==> src/rtl/fsm_data_pkg.sv <==
// Shared types and default parameters for the data sender block.
package fsm_data_pkg;

  localparam int DEF_DATA_DEPTH    = 3;
  localparam int DEF_DATA_W        = DEF_DATA_DEPTH + 1;
  localparam int DEF_LOAD_CYCLES   = 2;
  localparam int DEF_SETTLE_CYCLES = 3;
  localparam int DEF_ERR_CNT_W     = 8;

  // The timer must hold the largest reload value (cycles - 1); one extra count of
  // headroom keeps the width formula simple and never collapses to zero bits.
  function automatic int timer_w(input int a, input int b);
    int m;
    m = (a > b) ? a : b;
    return ($clog2(m + 1) < 1) ? 1 : $clog2(m + 1);
  endfunction

  localparam int DEF_TIMER_W = timer_w(DEF_LOAD_CYCLES, DEF_SETTLE_CYCLES);

  typedef enum logic [2:0] {
    S_IDLE    = 3'd0,
    S_SETUP   = 3'd1,
    S_LOAD_HI = 3'd2,
    S_WAIT    = 3'd3,
    S_CHECK   = 3'd4,
    S_DONE    = 3'd5
  } state_t;

endpackage

==> src/rtl/fsm_data_sender_if.sv <==
// Upstream handshake plus loader LOAD/NOT/DATA -> DO bus and result reporting.
interface fsm_data_sender_if
  import fsm_data_pkg::*;
#(
  parameter int DATA_W    = DEF_DATA_W,
  parameter int ERR_CNT_W = DEF_ERR_CNT_W
);
  logic                 IN_VALID;
  logic                 IN_READY;
  logic [DATA_W-1:0]    IN_DATA;
  logic                 IN_INV;
  logic                 LOAD;
  logic                 NOT;
  logic [DATA_W-1:0]    DATA;
  logic [DATA_W-1:0]    DO;
  logic [DATA_W-1:0]    RESULT;
  logic                 RESULT_VALID;
  logic                 MISMATCH;
  logic [ERR_CNT_W-1:0] ERR_CNT;

  modport master (
    input  IN_VALID, IN_DATA, IN_INV, DO,
    output IN_READY, LOAD, NOT, DATA, RESULT, RESULT_VALID, MISMATCH, ERR_CNT
  );

  modport slave (
    output IN_VALID, IN_DATA, IN_INV, DO,
    input  IN_READY, LOAD, NOT, DATA, RESULT, RESULT_VALID, MISMATCH, ERR_CNT
  );
endinterface

==> src/rtl/fsm_data_timer.sv <==
// Loadable down-counter; done while the count sits at zero.
module fsm_data_timer #(
  parameter int W = 2
) (
  input  logic         clka,
  input  logic         RESTART_N,
  input  logic         load,
  input  logic [W-1:0] load_val,
  input  logic         en,
  output logic         done
);
  logic [W-1:0] cnt;

  // Reload has priority over decrement; the count parks at zero.
  always_ff @(posedge clka) begin
    if (!RESTART_N)             cnt <= '0;
    else if (load)              cnt <= load_val;
    else if (en && cnt != '0)   cnt <= cnt - 1'b1;
  end

  assign done = (cnt == '0);
endmodule

==> src/rtl/fsm_data_sender.sv <==
// Sends one word to the loader per handshake, reads DO back and checks it.
//  state   | meaning
//  IDLE    | ready for a word, NOT low
//  SETUP   | DATA driven, LOAD low, one cycle
//  LOAD_HI | LOAD high for LOAD_CYCLES
//  WAIT    | NOT applied, DO settling for SETTLE_CYCLES
//  CHECK   | sample DO into RESULT, compare
//  DONE    | RESULT_VALID pulse, error counter update
module fsm_data_sender
  import fsm_data_pkg::*;
#(
  parameter int DATA_DEPTH    = DEF_DATA_DEPTH,
  parameter int LOAD_CYCLES   = DEF_LOAD_CYCLES,
  parameter int SETTLE_CYCLES = DEF_SETTLE_CYCLES,
  parameter int ERR_CNT_W     = DEF_ERR_CNT_W
) (
  input  logic               clka,
  input  logic               RESTART_N,
  fsm_data_sender_if.master  bus
);
  localparam int DW      = DATA_DEPTH + 1;
  localparam int TIMER_W = timer_w(LOAD_CYCLES, SETTLE_CYCLES);

  state_t               state, state_nx;
  logic                 accept;
  logic                 tmr_load, tmr_en, tmr_done;
  logic [TIMER_W-1:0]   tmr_val;

  logic [DW-1:0]        data_q, result_q;
  logic                 inv_q, load_q, not_q, rv_q, mm_q;
  logic [ERR_CNT_W-1:0] err_q;

  fsm_data_timer #(.W(TIMER_W)) u_timer (
    .clka      (clka),
    .RESTART_N (RESTART_N),
    .load      (tmr_load),
    .load_val  (tmr_val),
    .en        (tmr_en),
    .done      (tmr_done)
  );

  // State register.
  always_ff @(posedge clka) begin
    if (!RESTART_N) state <= S_IDLE;
    else            state <= state_nx;
  end

  // Next-state and timer control; the timer is reloaded on the cycle before each timed state.
  always_comb begin
    state_nx = state;
    accept   = 1'b0;
    tmr_load = 1'b0;
    tmr_val  = '0;
    tmr_en   = 1'b0;
    case (state)
      S_IDLE: begin
        if (bus.IN_VALID) begin
          accept   = 1'b1;
          state_nx = S_SETUP;
        end
      end
      S_SETUP: begin
        tmr_load = 1'b1;
        tmr_val  = TIMER_W'(LOAD_CYCLES - 1);
        state_nx = S_LOAD_HI;
      end
      S_LOAD_HI: begin
        if (tmr_done) begin
          tmr_load = 1'b1;
          tmr_val  = TIMER_W'(SETTLE_CYCLES - 1);
          state_nx = S_WAIT;
        end else begin
          tmr_en = 1'b1;
        end
      end
      S_WAIT: begin
        if (tmr_done) state_nx = S_CHECK;
        else          tmr_en   = 1'b1;
      end
      S_CHECK: state_nx = S_DONE;
      S_DONE:  state_nx = S_IDLE;
      default: state_nx = S_IDLE;
    endcase
  end

  // Outputs are registered from the next state so they line up with the state they belong to.
  always_ff @(posedge clka) begin
    if (!RESTART_N) begin
      data_q   <= '0;
      inv_q    <= 1'b0;
      load_q   <= 1'b0;
      not_q    <= 1'b0;
      rv_q     <= 1'b0;
      mm_q     <= 1'b0;
      result_q <= '0;
      err_q    <= '0;
    end else begin
      if (accept) begin
        data_q <= bus.IN_DATA;
        inv_q  <= bus.IN_INV;
      end
      load_q <= (state_nx == S_LOAD_HI);
      not_q  <= inv_q && (state_nx inside {S_WAIT, S_CHECK, S_DONE});
      rv_q   <= (state_nx == S_DONE);
      if (state == S_CHECK) begin
        result_q <= bus.DO;
        mm_q     <= (bus.DO != (inv_q ? ~data_q : data_q));
      end
      if (state == S_DONE && mm_q && err_q != '1) err_q <= err_q + 1'b1;
    end
  end

  assign bus.IN_READY     = (state == S_IDLE);
  assign bus.LOAD         = load_q;
  assign bus.NOT          = not_q;
  assign bus.DATA         = data_q;
  assign bus.RESULT       = result_q;
  assign bus.RESULT_VALID = rv_q;
  assign bus.MISMATCH     = mm_q;
  assign bus.ERR_CNT      = err_q;
endmodule
==> src/flat_wrapper.sv <==
// flat-port wrapper written by rule: the top's interface ports become plain ports
module fsm_data_sender_flat import fsm_data_pkg::*;
#(
  parameter int DATA_DEPTH    = DEF_DATA_DEPTH,
  parameter int LOAD_CYCLES   = DEF_LOAD_CYCLES,
  parameter int SETTLE_CYCLES = DEF_SETTLE_CYCLES,
  parameter int ERR_CNT_W     = DEF_ERR_CNT_W
)
  (clka, RESTART_N, bus_IN_VALID, bus_IN_DATA, bus_IN_INV, bus_DO, bus_IN_READY, bus_LOAD, bus_NOT, bus_DATA, bus_RESULT, bus_RESULT_VALID, bus_MISMATCH, bus_ERR_CNT);
  fsm_data_sender_if #(.ERR_CNT_W(ERR_CNT_W)) bus_i ();
  input  logic clka;
  input  logic RESTART_N;
  input wire logic [$bits(bus_i.IN_VALID)-1:0] bus_IN_VALID;
  input wire logic [$bits(bus_i.IN_DATA)-1:0] bus_IN_DATA;
  input wire logic [$bits(bus_i.IN_INV)-1:0] bus_IN_INV;
  input wire logic [$bits(bus_i.DO)-1:0] bus_DO;
  output wire logic [$bits(bus_i.IN_READY)-1:0] bus_IN_READY;
  output wire logic [$bits(bus_i.LOAD)-1:0] bus_LOAD;
  output wire logic [$bits(bus_i.NOT)-1:0] bus_NOT;
  output wire logic [$bits(bus_i.DATA)-1:0] bus_DATA;
  output wire logic [$bits(bus_i.RESULT)-1:0] bus_RESULT;
  output wire logic [$bits(bus_i.RESULT_VALID)-1:0] bus_RESULT_VALID;
  output wire logic [$bits(bus_i.MISMATCH)-1:0] bus_MISMATCH;
  output wire logic [$bits(bus_i.ERR_CNT)-1:0] bus_ERR_CNT;
  assign bus_i.IN_VALID = bus_IN_VALID;
  assign bus_i.IN_DATA = bus_IN_DATA;
  assign bus_i.IN_INV = bus_IN_INV;
  assign bus_i.DO = bus_DO;
  assign bus_IN_READY = bus_i.IN_READY;
  assign bus_LOAD = bus_i.LOAD;
  assign bus_NOT = bus_i.NOT;
  assign bus_DATA = bus_i.DATA;
  assign bus_RESULT = bus_i.RESULT;
  assign bus_RESULT_VALID = bus_i.RESULT_VALID;
  assign bus_MISMATCH = bus_i.MISMATCH;
  assign bus_ERR_CNT = bus_i.ERR_CNT;
  fsm_data_sender #(.DATA_DEPTH(DATA_DEPTH), .LOAD_CYCLES(LOAD_CYCLES), .SETTLE_CYCLES(SETTLE_CYCLES), .ERR_CNT_W(ERR_CNT_W)) u_core (.clka(clka), .RESTART_N(RESTART_N), .bus(bus_i));
endmodule
==> config.mk <==
export PLATFORM = asap7
export DESIGN_NAME = fsm_data_sender_flat
export DESIGN_NICKNAME = d
export VERILOG_FILES = /design/src/rtl/fsm_data_pkg.sv /design/src/rtl/fsm_data_sender_if.sv /design/src/rtl/fsm_data_timer.sv /design/src/rtl/fsm_data_sender.sv /design/src/flat_wrapper.sv
export SDC_FILE = /design/constraint.sdc
export NUM_CORES = 1
export LEC_CHECK = 0
export ABC_AREA = 1
export BUFFER_PORTS_ARGS = -buffer_cell BUFx4_ASAP7_75t_R
export CAP_MARGIN = 0
export CORE_AREA = 2.5 2.5 10.9 11.1
export CORNER = TC
export CTS_CLUSTER_SIZE = 28
export DETAILED_ROUTE_END_ITERATION = 10
export DIE_AREA = 0 0 13.4 13.6
export GPL_TIMING_DRIVEN = 0
export SYNTH_ARGS = -nofsm -noshare
export SYNTH_HDL_FRONTEND = slang
export SYNTH_SLANG_ARGS = --single-unit
==> constraint.sdc <==
# times in ps, capacitances in fF
create_clock -name clka -period 670 [get_ports clka]
set_clock_uncertainty 15 [all_clocks]
set_input_delay 33.5 -clock clka [delete_from_list [all_inputs] [get_ports clka]]
set_output_delay 33.5 -clock clka [all_outputs]
set_load 5 [all_outputs]
# Yosys cells after proc, flatten, opt, wreduce, memory -nomap -nowiden
# Index checks and enable logic that the tools add are counted.
[op_classes] multipliers=0 muxes=15 addsub=2 n_reduce_logical=10 bitwise=1 div=0 magnitude_cmp=0 n_shift=0 eq_ne=11
[op_table] cell="one-hot mux 3 bit (5 select lines)" count=1
[op_table] cell="equality test 3 x 2 -> 1 bit, second input constant" count=4
[op_table] cell="equality test 3 bit, second input constant" count=4
[op_table] cell="2-to-1 mux 3 bit" count=3
[op_table] cell="adder 8 x 1 -> 8 bit, second input constant" count=1
[op_table] cell="inequality test 8 bit, second input constant" count=1
[op_table] cell="2-to-1 mux 2 bit" count=3
[op_table] cell="2-to-1 mux 1 bit" count=5
[op_table] cell="logical AND 1 bit" count=4
[op_table] cell="2-to-1 mux 4 bit" count=1
[op_table] cell="inequality test 4 bit" count=1
[op_table] cell="NOT 4 bit" count=1
[op_table] cell="one-hot mux 2 bit (2 select lines)" count=1
[op_table] cell="nonzero test 2 bit" count=2
[op_table] cell="equality test 3 x 1 -> 1 bit, second input constant" count=1
[op_table] cell="logical NOT 3 bit" count=1
[op_table] cell="nonzero test 3 bit" count=1
[op_table] cell="logical NOT 2 bit" count=1
[op_table] cell="one-hot mux 1 bit (2 select lines)" count=1
[op_table] cell="OR reduction 2 bit" count=1
[op_table] cell="subtractor 2 x 1 -> 2 bit, second input constant" count=1
[totals] n_memories=0 word_cells=49 romBits=0 latch_bits=0 out_inout_bits=21 reg_bits=26 inputBits=12 ram_bits=0

# Longest topological paths before layout
# Gate-level depths: netlist (run 1).
[depth] depth_word=6 ltp_mapped=7 ltp_nobuf=7

# Cells and area by module
# From an unflattened synthesis (run 1), not the netlist that was laid out.
[unflattened] hier_cells=170 area_unflattened_um2=21.564
[by_module_without_submodules] module="fsm_data_sender" area_each_um2=19.698 cells_each=153 n_inst=1 seq_area_each_um2=6.998
[by_module_without_submodules] module="fsm_data_timer" area_each_um2=1.866 cells_each=17 n_inst=1 seq_area_each_um2=0.583

# Worst setup path after synthesis (run 1)
# No wires, ideal clock.
[synth_path] kind="register -> register" from="register u_core.err_q[0] (netlist: u_core.bus.ERR_CNT[0])" to="register u_core.err_q[6] (netlist: u_core.bus.ERR_CNT[6])" slack_ps=416.8 required_ps=634.4 path_stages_with_launch=7 setup_ps=20.6 synth_period_minus_slack_ps=253.2 arrival_ps=217.6 n_path_buf=0 path_cell_list="DFFHQNx1 -> NOR3x2 -> NAND3x2 -> NOR3x2 -> AOI21x1 -> AOI21x1 -> NOR2x1"
[synth_via] elab_chain_cells=2 elab_cells_between_ends=3
[synth_rtl] element="from (decl)" line_no="fsm_data_sender.sv:31" text="logic [ERR_CNT_W-1:0] err_q;"
[synth_rtl] element="from (signal assigned)" line_no="fsm_data_sender.sv:109" text="if (state == S_DONE && mm_q && err_q != '1) err_q <= err_q + 1'b1;"
[synth_rtl] element="branches (longest 2 deep; another with adder 8 x 1 -> 8 bit)"
# Several ways; the timed one is not identified.
# A chain may end at the register's enable or synchronous reset.

# Worst setup path in the final report (run 1)
[layout_path] from="register u_core.state[1]" to="output bus_IN_READY"
[layout_via] elab_chain_cells=1
[layout_rtl] element="from (decl)" line_no="fsm_data_sender.sv:24" text="state_t state, state_nx;"
[layout_rtl] element="from (signal assigned)" line_no="fsm_data_sender.sv:45" text="else state <= state_nx;"
[layout_rtl] element="logical NOT 3 bit" line_no="fsm_data_sender.sv:113" text="assign bus.IN_READY = (state == S_IDLE);"
[layout_rtl] element="to (decl)" line_no="flat_wrapper.sv:17" text="output wire logic [$bits(bus_i.IN_READY)-1:0] bus_IN_READY;"
# Every way passes these cells.

==> results of run 1 <==
power by group:
| part | internal (uW) | total, uW | leakage, uW | switching (uW) |
|---|---|---|---|---|
| sequential | 52.2 | 56.0 | 0.00576 | 3.83 |
| clock | 7.37 | 20.9 | 0.000341 | 13.6 |
| combinational | 17.7 | 37.2 | 0.0179 | 19.5 |
cell families (layout without fill, tap and decap cells):
| logic type | Yosys count | after routing | synth area share [%] |
|---|---|---|---|
| buffers and inverters | 34 | 74 | 8.26 |
| DFF | 26 | 26 | 37.4 |
| xor gates and xnor gates | 9 | 9 | 7.11 |
| and+or+nand+nor | 45 | 45 | 24.4 |
| AOI/OAI and AO/OA | 43 | 43 | 22.8 |
repair_timing:
action	CTS	global route
hold endpoints to repair	5	0
hold buffers	5	0
resized for setup	0	0
setup buffers	0	0
path summary, 6_finish.rpt:
check | depth (start not counted) | from | end | slack (ps)
max | 3 | u_core.state[1]$_SDFF_PN0_ | bus_IN_READY | 392
min | 3 | bus_IN_DATA[2] | u_core.bus.DATA[2]$_SDFFE_PN0P_ | 6
max reg2reg | 6 | u_core.bus.ERR_CNT[0]$_SDFFE_PN0P_ | u_core.bus.ERR_CNT[4]$_SDFFE_PN0P_ | 395
min reg2reg | 1 | u_core.bus.ERR_CNT[7]$_SDFFE_PN0P_ | u_core.bus.ERR_CNT[7]$_SDFFE_PN0P_ | 48
flip-flops by register name (all words and copies together) (netlist names):
name,count
u_core.bus.DATA,4
u_core.bus.ERR_CNT,8
u_core.bus.LOAD,1
u_core.bus.MISMATCH,1
u_core.bus.NOT,1
u_core.bus.RESULT,4
u_core.bus.RESULT_VALID,1
u_core.inv_q,1
u_core.state,3
u_core.u_timer.cnt,2
layout make-up:
class	instances	area (um2)	area share (%)
Multi-Input combinational cell	97	11.0	42.5
Sequential cell	26	7.58	29.2
Timing Repair Buffer	36	3.53	13.6
Tap cell	62	1.81	6.96
Inverter	32	1.53	5.90
Clock buffer	4	0.335	1.29
Buffer	2	0.146	0.561
stage by stage:
stage | instances | hold slack (ps) | total power, uW | area, um2 | util, %
6_report | 259 | 5.53 | 114 | 26.0 | 37.3
5_1_grt | 259 | 0.803 | 119 | 26.0 | 37.3
4_1_cts | 259 | 3.25 | 116 | 26.0 | 37.3
3_5_place_dp | 250 | 48.5 | 95.4 | 25.3 | 36.3
3_3_place_gp | 250 | 47.9 | 95.3 | 25.3 | 36.3
2_1_floorplan | 157 | 29.3 | 86.8 | 20.3 | -
per-layer routing:
layer / GRT usage [%] / share of wire, % / up-vias
M1: - / - / 572
M2: 5.25 / 41 / 654
M3: 4.62 / 42 / 44
M4: 2.37 / 14 / 12
M5: 0.563 / 2.7 / 0
M6: 0 / 0 / 0
M7: 0 / 0 / -
worst register-to-register path, stage by stage (launching register included):
cell	delay (ps)
DFFHQNx1	87
NOR3x2	37
NAND3x2	28
NOR3x2	19
AOI21x1	44
NAND2x1	21
AOI21x1	13
cell usage after synthesis:
cell,number
OAI21x1,5
INVx3,2
NOR3x2,2
INVx2,5
OA21x2,20
NAND2x2,2
NAND2x1,13
NAND3x1,2
AOI22x1,1
NAND3x2,1
XNOR2x2,3
NOR2x2,2
OR4x1,1
AND4x1,1
XOR2x2,6
AND2x2,4
OA211x2,3
DFFHQNx1,26
AND3x1,3
AOI21x1,10
AO21x1,4
NOR2x1,14
BUFx2,2
INVx1,25
==> flow_summary.ini, run 1 <==
[run_status]
outcome = completed

[global_route]
grt_max_degree = 15
grt_pass1_vias = 1251
track_usage_pct = 2.60
grt_pass1_wl_um = 598
grt_overflow_total = 0

[layout]
drive_above_1_share_pct = 46.7
syn_to_final_growth_pct = 27.9
layout_commonest_cell = BUFx4
fillers = 357
finalNetCount = 210
n_antenna_cell = 0
final_cell_mix = 31 x BUFx4, 26 x DFFHQNx1, 25 x INVx1

[pwr]
p_leak_uw = 0.0240
vdd_ir_drop_max_v = 0.00116
power_density_nw_per_um2 = 4400

[synth]
syn_nets = 169
ys_warn_count = 1
syn_inst = 157
yosys.area.top_type = DFFHQNx1
avgSynthCellArea_um2 = 0.129
yosysUniqueCellTypes = 24
yosysTopAreaCellShare_pct = 37.4
ys_seq_area_share_pct = 37.4
synth-seq-cells = 26
netlist_area_um2 = 20.3
synth.area.top_cells = DFFHQNx1 37%, OA21x2 10%, NOR2x1 6.0%

[worst_setup_path]
critPathMaxStageDelay_ps = 75
crit_fanout = 5
start_kind = register
cp_top_family = flip-flops
path_cells = NAND2x1 -> NOR2x2 -> BUFx4
crit_arrival_ps = 230
critPathBufInv = 1
endpoint_kind = primary output
slowest_stage = DFFHQNx1
critPathRequiredTime_ps = 622
worstSetupPathType = reg2out

[cts]
htreeDepth = 1
cts_max_path_buffers = 2
cts_tree = done
cts_root_buf = BUFx2
cts_buffers = 3
clkSinkCount = 26
clk_latency_ps = 50
clk_pin_slew_ps = 42

[die]
fp.dieH_um = 13.6
coreArea_um2 = 69.6
dieArea_um2 = 182
pin_count = 33
rows = 31
start_util_pct = 29.2
die_x_um = 13.4

[run]
drv_cap = 0

[detailed_routing]
via_count = 1282
via_per_inst = 4.95
drt-m2-wl_um = 153
wl_m3_um = 158
routed_wl_um = 375
wl_per_cell_um = 1.45
route.detailed.drc = 0
ant_nets = 0
drt_iter0_drc = 14
drtPass1Iterations = 2
dr_wl_m4_um = 52

[timing]
fin_crit_sh_pct = 41.5
slew_violations = 0
hold_viol_final = 0
tns_ps = 0
max_freq_mhz = 3600
worst_pin_slew_ps = 109
setup_violations = 0
rsz0062_at_grt = no
min_period_ps = 278
fin_ws_ps = 392
slew_headroom_pct = 65.8

[placement]
hpwlAfterDp_um = 318
post-place-ws_ps = 397
gp_congestion = 0.488
port_buffers = 31

[min_path]
hp-class = in2reg
Power figures use the tool's default switching activity.
==> run 2, diff against run 1 <==
clock period = 230 ps   (was 670 ps; I/O delays follow)
==> flow_summary.ini, run 2 (synthesis gave the netlist of run 1 again) <==
[pwr]
p_sw_uw = 120
clkPwrFrac_pct = 16.5
vdd_ir_drop_max_v = 0.00353
netSwitchingFraction_pct = 33.7
p_leak_uw = 0.0304
power_density_nw_per_um2 = 11900
intPower_uw = 236
combPwrFrac_pct = 38.1
seq_power_share_pct = 45.4

[die]
pin_count = 33
dieArea_um2 = 182
fp.dieH_um = 13.6
coreArea_um2 = 69.6
start_util_pct = 29.2
rows = 31
die_x_um = 13.4

[detailed_routing]
via_per_inst = 5.04
wl_m3_um = 200
route.detailed.drc = 0
drtPass1Iterations = 4
routed_wl_um = 433
drt-m2-wl_um = 161
ant_nets = 0
drt_iter0_drc = 40
wl_per_cell_um = 1.45
dr_wl_m4_um = 57
via_count = 1507

[global_route]
grt_pass1_vias = 1481
grt_pass1_wl_um = 684
grt_max_degree = 16
track_usage_pct = 2.94
grt_overflow_total = 0

[cts]
clk_pin_slew_ps = 47
htreeDepth = 1
clkSinkCount = 26
clk_latency_ps = 52
cts_buffers = 3
cts_root_buf = BUFx2
cts_max_path_buffers = 2
cts_tree = done

[timing]
rsz0062_at_grt = yes
worst_pin_slew_ps = 109
hold_viol_final = 0
max_freq_mhz = 4040
fin_crit_sh_pct = 108
fin_ws_ps = -17.3
slew_violations = 0
min_period_ps = 247
timing.hold.ws_ps = 3.68
slew_headroom_pct = 66.0
setup_violations = 9

[layout]
post-route-util_pct = 42.8
drive_above_1_share_pct = 61.6
finalNetCount = 250
syn_to_final_growth_pct = 46.9
n_antenna_cell = 0
final_cell_mix = 30 x BUFx2, 29 x BUFx4, 22 x INVx1, 22 x DFFHQNx1, 20 x OA21x2
largest_reg_flops = 8
regArea_um2 = 7.64
design_area_um2 = 29.8
multiInputGateArea_um2 = 11.4
layout_commonest_cell = BUFx2
instances_no_fill = 299
fillers = 374

[worst_setup_path]
endpoint_kind = register
crit_arrival_ps = 278
critPathMaxStageDelay_ps = 85
crit_fanout = 6
start_kind = register
path_cells = NOR2x2 -> NAND3x1 -> NOR2x1 -> NAND3x1 -> OAI21x1 -> NOR2x1 -> NOR2x1
worstSetupPathType = reg2reg
critPathRequiredTime_ps = 261
crit_top_cell = NOR2x1
slowest_stage = DFFHQNx2

[run_status]
violations = negative setup slack
outcome = complete, but fails checks

[placement]
place_area_um2 = 25.4
gp_congestion = 0.496
port_buffers = 31
hpwlAfterDp_um = 323
dp.cells = 250

[min_path]
hp-class = in2reg

[run]
drv_cap = 0
==> run 2: worst paths after layout <==
kind	start	endpoint	slack, ps	depth (start not counted)
worst max-delay path	u_core.bus.ERR_CNT[1]$_SDFFE_PN0P_	u_core.bus.ERR_CNT[0]$_SDFFE_PN0P_	-17	7
worst min-delay path	RESTART_N	u_core.state[2]$_SDFF_PN0_	4	4
worst max register to register	u_core.bus.ERR_CNT[1]$_SDFFE_PN0P_	u_core.bus.ERR_CNT[0]$_SDFFE_PN0P_	-17	7
worst min register to register	u_core.bus.ERR_CNT[7]$_SDFFE_PN0P_	u_core.bus.ERR_CNT[7]$_SDFFE_PN0P_	48	1
==> run 2: power groups by stage <==
stage | clock (uW) | combinational (uW) | sequential [uW]
final | 58.6 | 135 | 162
after detailed placement | 0 | 109 | 170
after global placement | 0 | 109 | 170
after global routing | 63.5 | 143 | 162
after floorplan | 0 | 84.8 | 169
after CTS | 59.5 | 132 | 162
==> run 2: per-stage QoR <==
| stage | total power [uW] | TNS, ps | setup slack, ps |
|---|---|---|---|
| 6_report | 356 | -109 | -17.3 |
| 5_1_grt | 369 | -232 | -25.4 |
| 4_1_cts | 353 | -133 | -16.4 |
| 3_5_place_dp | 279 | -309 | -32.0 |
| 3_3_place_gp | 279 | -272 | -29.5 |
| 2_1_floorplan | 254 | -85.1 | -12.8 |
==> run 2: critical path, delay by kind of cell, from the launching register on <==
kind / cells / cell delay [ps]
compound gates: 1 / 38
flops: 1 / 85
simple gates: 6 / 101
==> run 2: cell type report <==
| type | count | share of cell area (%) |
|---|---|---|
| tap | 62 | 6.06 |
| buffer | 2 | 0.489 |
| clock buffer | 3 | 0.733 |
| timing repair buffer | 76 | 23.3 |
| sequential | 26 | 25.6 |
| clock inverter | 1 | 0.244 |
| inverter | 32 | 5.33 |
| multi-input combinational | 97 | 38.2 |
==> run 2: layer usage <==
metal | up-vias | share of wire (%) | global-route usage, %
M1 | 652 | - | -
M2 | 789 | 37 | 5.46
M3 | 47 | 46 | 5.70
M4 | 19 | 13 | 2.59
M5 | 0 | 3.0 | 0.631
M6 | 0 | 0 | 0
M7 | - | 0 | 0
==> run 2: repair_timing <==
action / in CTS / in global routing
hold buffers: 21 / 4
setup buffers: 17 / 3
setup endpoints to repair: 19 / 19
hold endpoints to repair: 13 / 4
gates resized for setup: 14 / 3
pin swaps: 20 / 17
==> run 3, diff against run 2 <==
PLACE_DENSITY = 0.61   (was default)
==> flow_summary.ini, run 3 (synthesis gave the netlist of run 1 again) <==
[cts]
cts_max_path_buffers = 2
cts_tree = done
clk_latency_ps = 53
htreeDepth = 1
cts_buffers = 3
clk_pin_slew_ps = 48
clkSinkCount = 26
cts_root_buf = BUFx2

[detailed_routing]
routed_wl_um = 433
dr_wl_m4_um = 60
wl_per_cell_um = 1.42
via_per_inst = 5.00
via_count = 1519
drt-m2-wl_um = 154
ant_nets = 0
drtPass1Iterations = 2
wl_m3_um = 210
drt_iter0_drc = 25
route.detailed.drc = 0

[layout]
fillers = 369
final_cell_mix = 31 x BUFx2, 28 x BUFx4, 23 x DFFHQNx1
drive_above_1_share_pct = 62.0
layout_commonest_cell = BUFx2
largest_reg_flops = 8
n_antenna_cell = 0
finalNetCount = 255
syn_to_final_growth_pct = 50.1

[worst_setup_path]
cp.depth = 7
cp_top_family = flip-flops
worstRegToRegCells = 7
slowest_stage = DFFHQNx1
path_cells = BUFx3 -> AND4x2 -> INVx1 -> AOI21x1 -> BUFx6f -> NAND2x1 -> AOI21x1
critPathRequiredTime_ps = 250
start_kind = register
worstSetupPathType = reg2reg
critPathMaxStageDelay_ps = 74
crit_fanout = 7
crit_top_cell = AOI21x1
critPathBufInv = 3
crit_arrival_ps = 265
endpoint_kind = register

[min_path]
hp-class = in2reg
whs_path_depth = 5

[placement]
port_buffers = 31
hpwlAfterDp_um = 324
gp_congestion = 0.489

[timing]
rsz0062_at_grt = yes
fin_ws_ps = -14.9
worst_pin_slew_ps = 117
max_freq_mhz = 4080
hold_viol_final = 0
min_period_ps = 245
setup_violations = 12
fin_crit_sh_pct = 106
slew_headroom_pct = 63.5
slew_violations = 0
tns_ps = -107

[die]
fp.dieH_um = 13.6
dieArea_um2 = 182
start_util_pct = 29.2
die_x_um = 13.4
rows = 31
coreArea_um2 = 69.6
pin_count = 33

[pwr]
finalPower_uw = 361
power_density_nw_per_um2 = 11800
p_leak_uw = 0.0320
vdd_ir_drop_max_v = 0.00333

[global_route]
grt_pass1_vias = 1521
grt_max_degree = 16
track_usage_pct = 3.01
grt_overflow_total = 0
grt_pass1_wl_um = 699

[run_status]
violations = negative setup slack
outcome = complete, but fails checks

[run]
drv_cap = 0
run 3: stage by stage:
stage	hold slack, ps	cell area, um2	utilization, %	worst slack, ps	cells
after floorplan	7.34	20.4	-	-12.8	157
after global placement	32.7	25.4	36.4	-28.8	250
after detailed placement	32.8	25.4	36.4	-30.7	250
after CTS	0.224	29.7	42.6	-17.4	299
after global routing	4.59	30.5	43.8	-25.2	304
final	6.93	30.5	43.8	-14.9	304
run 3: final cells by class:
type                            count  area (um2)  share of cell area, %
Inverter                           32        1.60                   5.27
Clock buffer                        3       0.219                  0.718
Tap cell                           62        1.81                   5.94
Sequential cell                    26        7.63                   25.0
Clock inverter                      1      0.0729                  0.239
Timing Repair Buffer               81        7.64                   25.1
Buffer                              2       0.146                  0.479
Multi-Input combinational cell     97        11.3                   37.2
run 3: where the power goes:
part | switching [uW] | internal, uW
combinational | 67.6 | 72.8
clock | 42.7 | 15.5
sequential | 9.89 | 152
total | 120 | 240
run 3: worst reg2reg max path, stage by stage (launching register included):
cell and delay, ps:
DFFHQNx1 74, BUFx3 27, AND4x2 37, INVx1 12, AOI21x1 15, BUFx6f 23, NAND2x1 12, AOI21x1 12
run 3: final timing paths:
check / startpoint / endpoint / slack (ps)
setup / recovery: u_core.state[1]$_SDFF_PN0_ / u_core.bus.ERR_CNT[2]$_SDFFE_PN0P_ / -15
hold / removal: bus_IN_VALID / u_core.bus.DATA[1]$_SDFFE_PN0P_ / 7
setup reg to reg: u_core.state[1]$_SDFF_PN0_ / u_core.bus.ERR_CNT[2]$_SDFFE_PN0P_ / -15
hold reg to reg: u_core.bus.ERR_CNT[7]$_SDFFE_PN0P_ / u_core.bus.ERR_CNT[7]$_SDFFE_PN0P_ / 47
run 3: metal layers:
layer | global-route usage [%] | share of wire, %
M2 | 5.48 | 36
M3 | 6.12 | 48
M4 | 2.64 | 14
M5 | 0.383 | 1.8
M6 | 0 | 0
M7 | 0 | 0
run 3: what timing repair did:
action,in CTS,in global routing
setup buffers,19,5
hold buffers,26,5
gates cloned,0,0
endpoints found under the hold margin,12,5
setup endpoints to repair,19,22
resized for setup,9,10
pin swaps,12,9
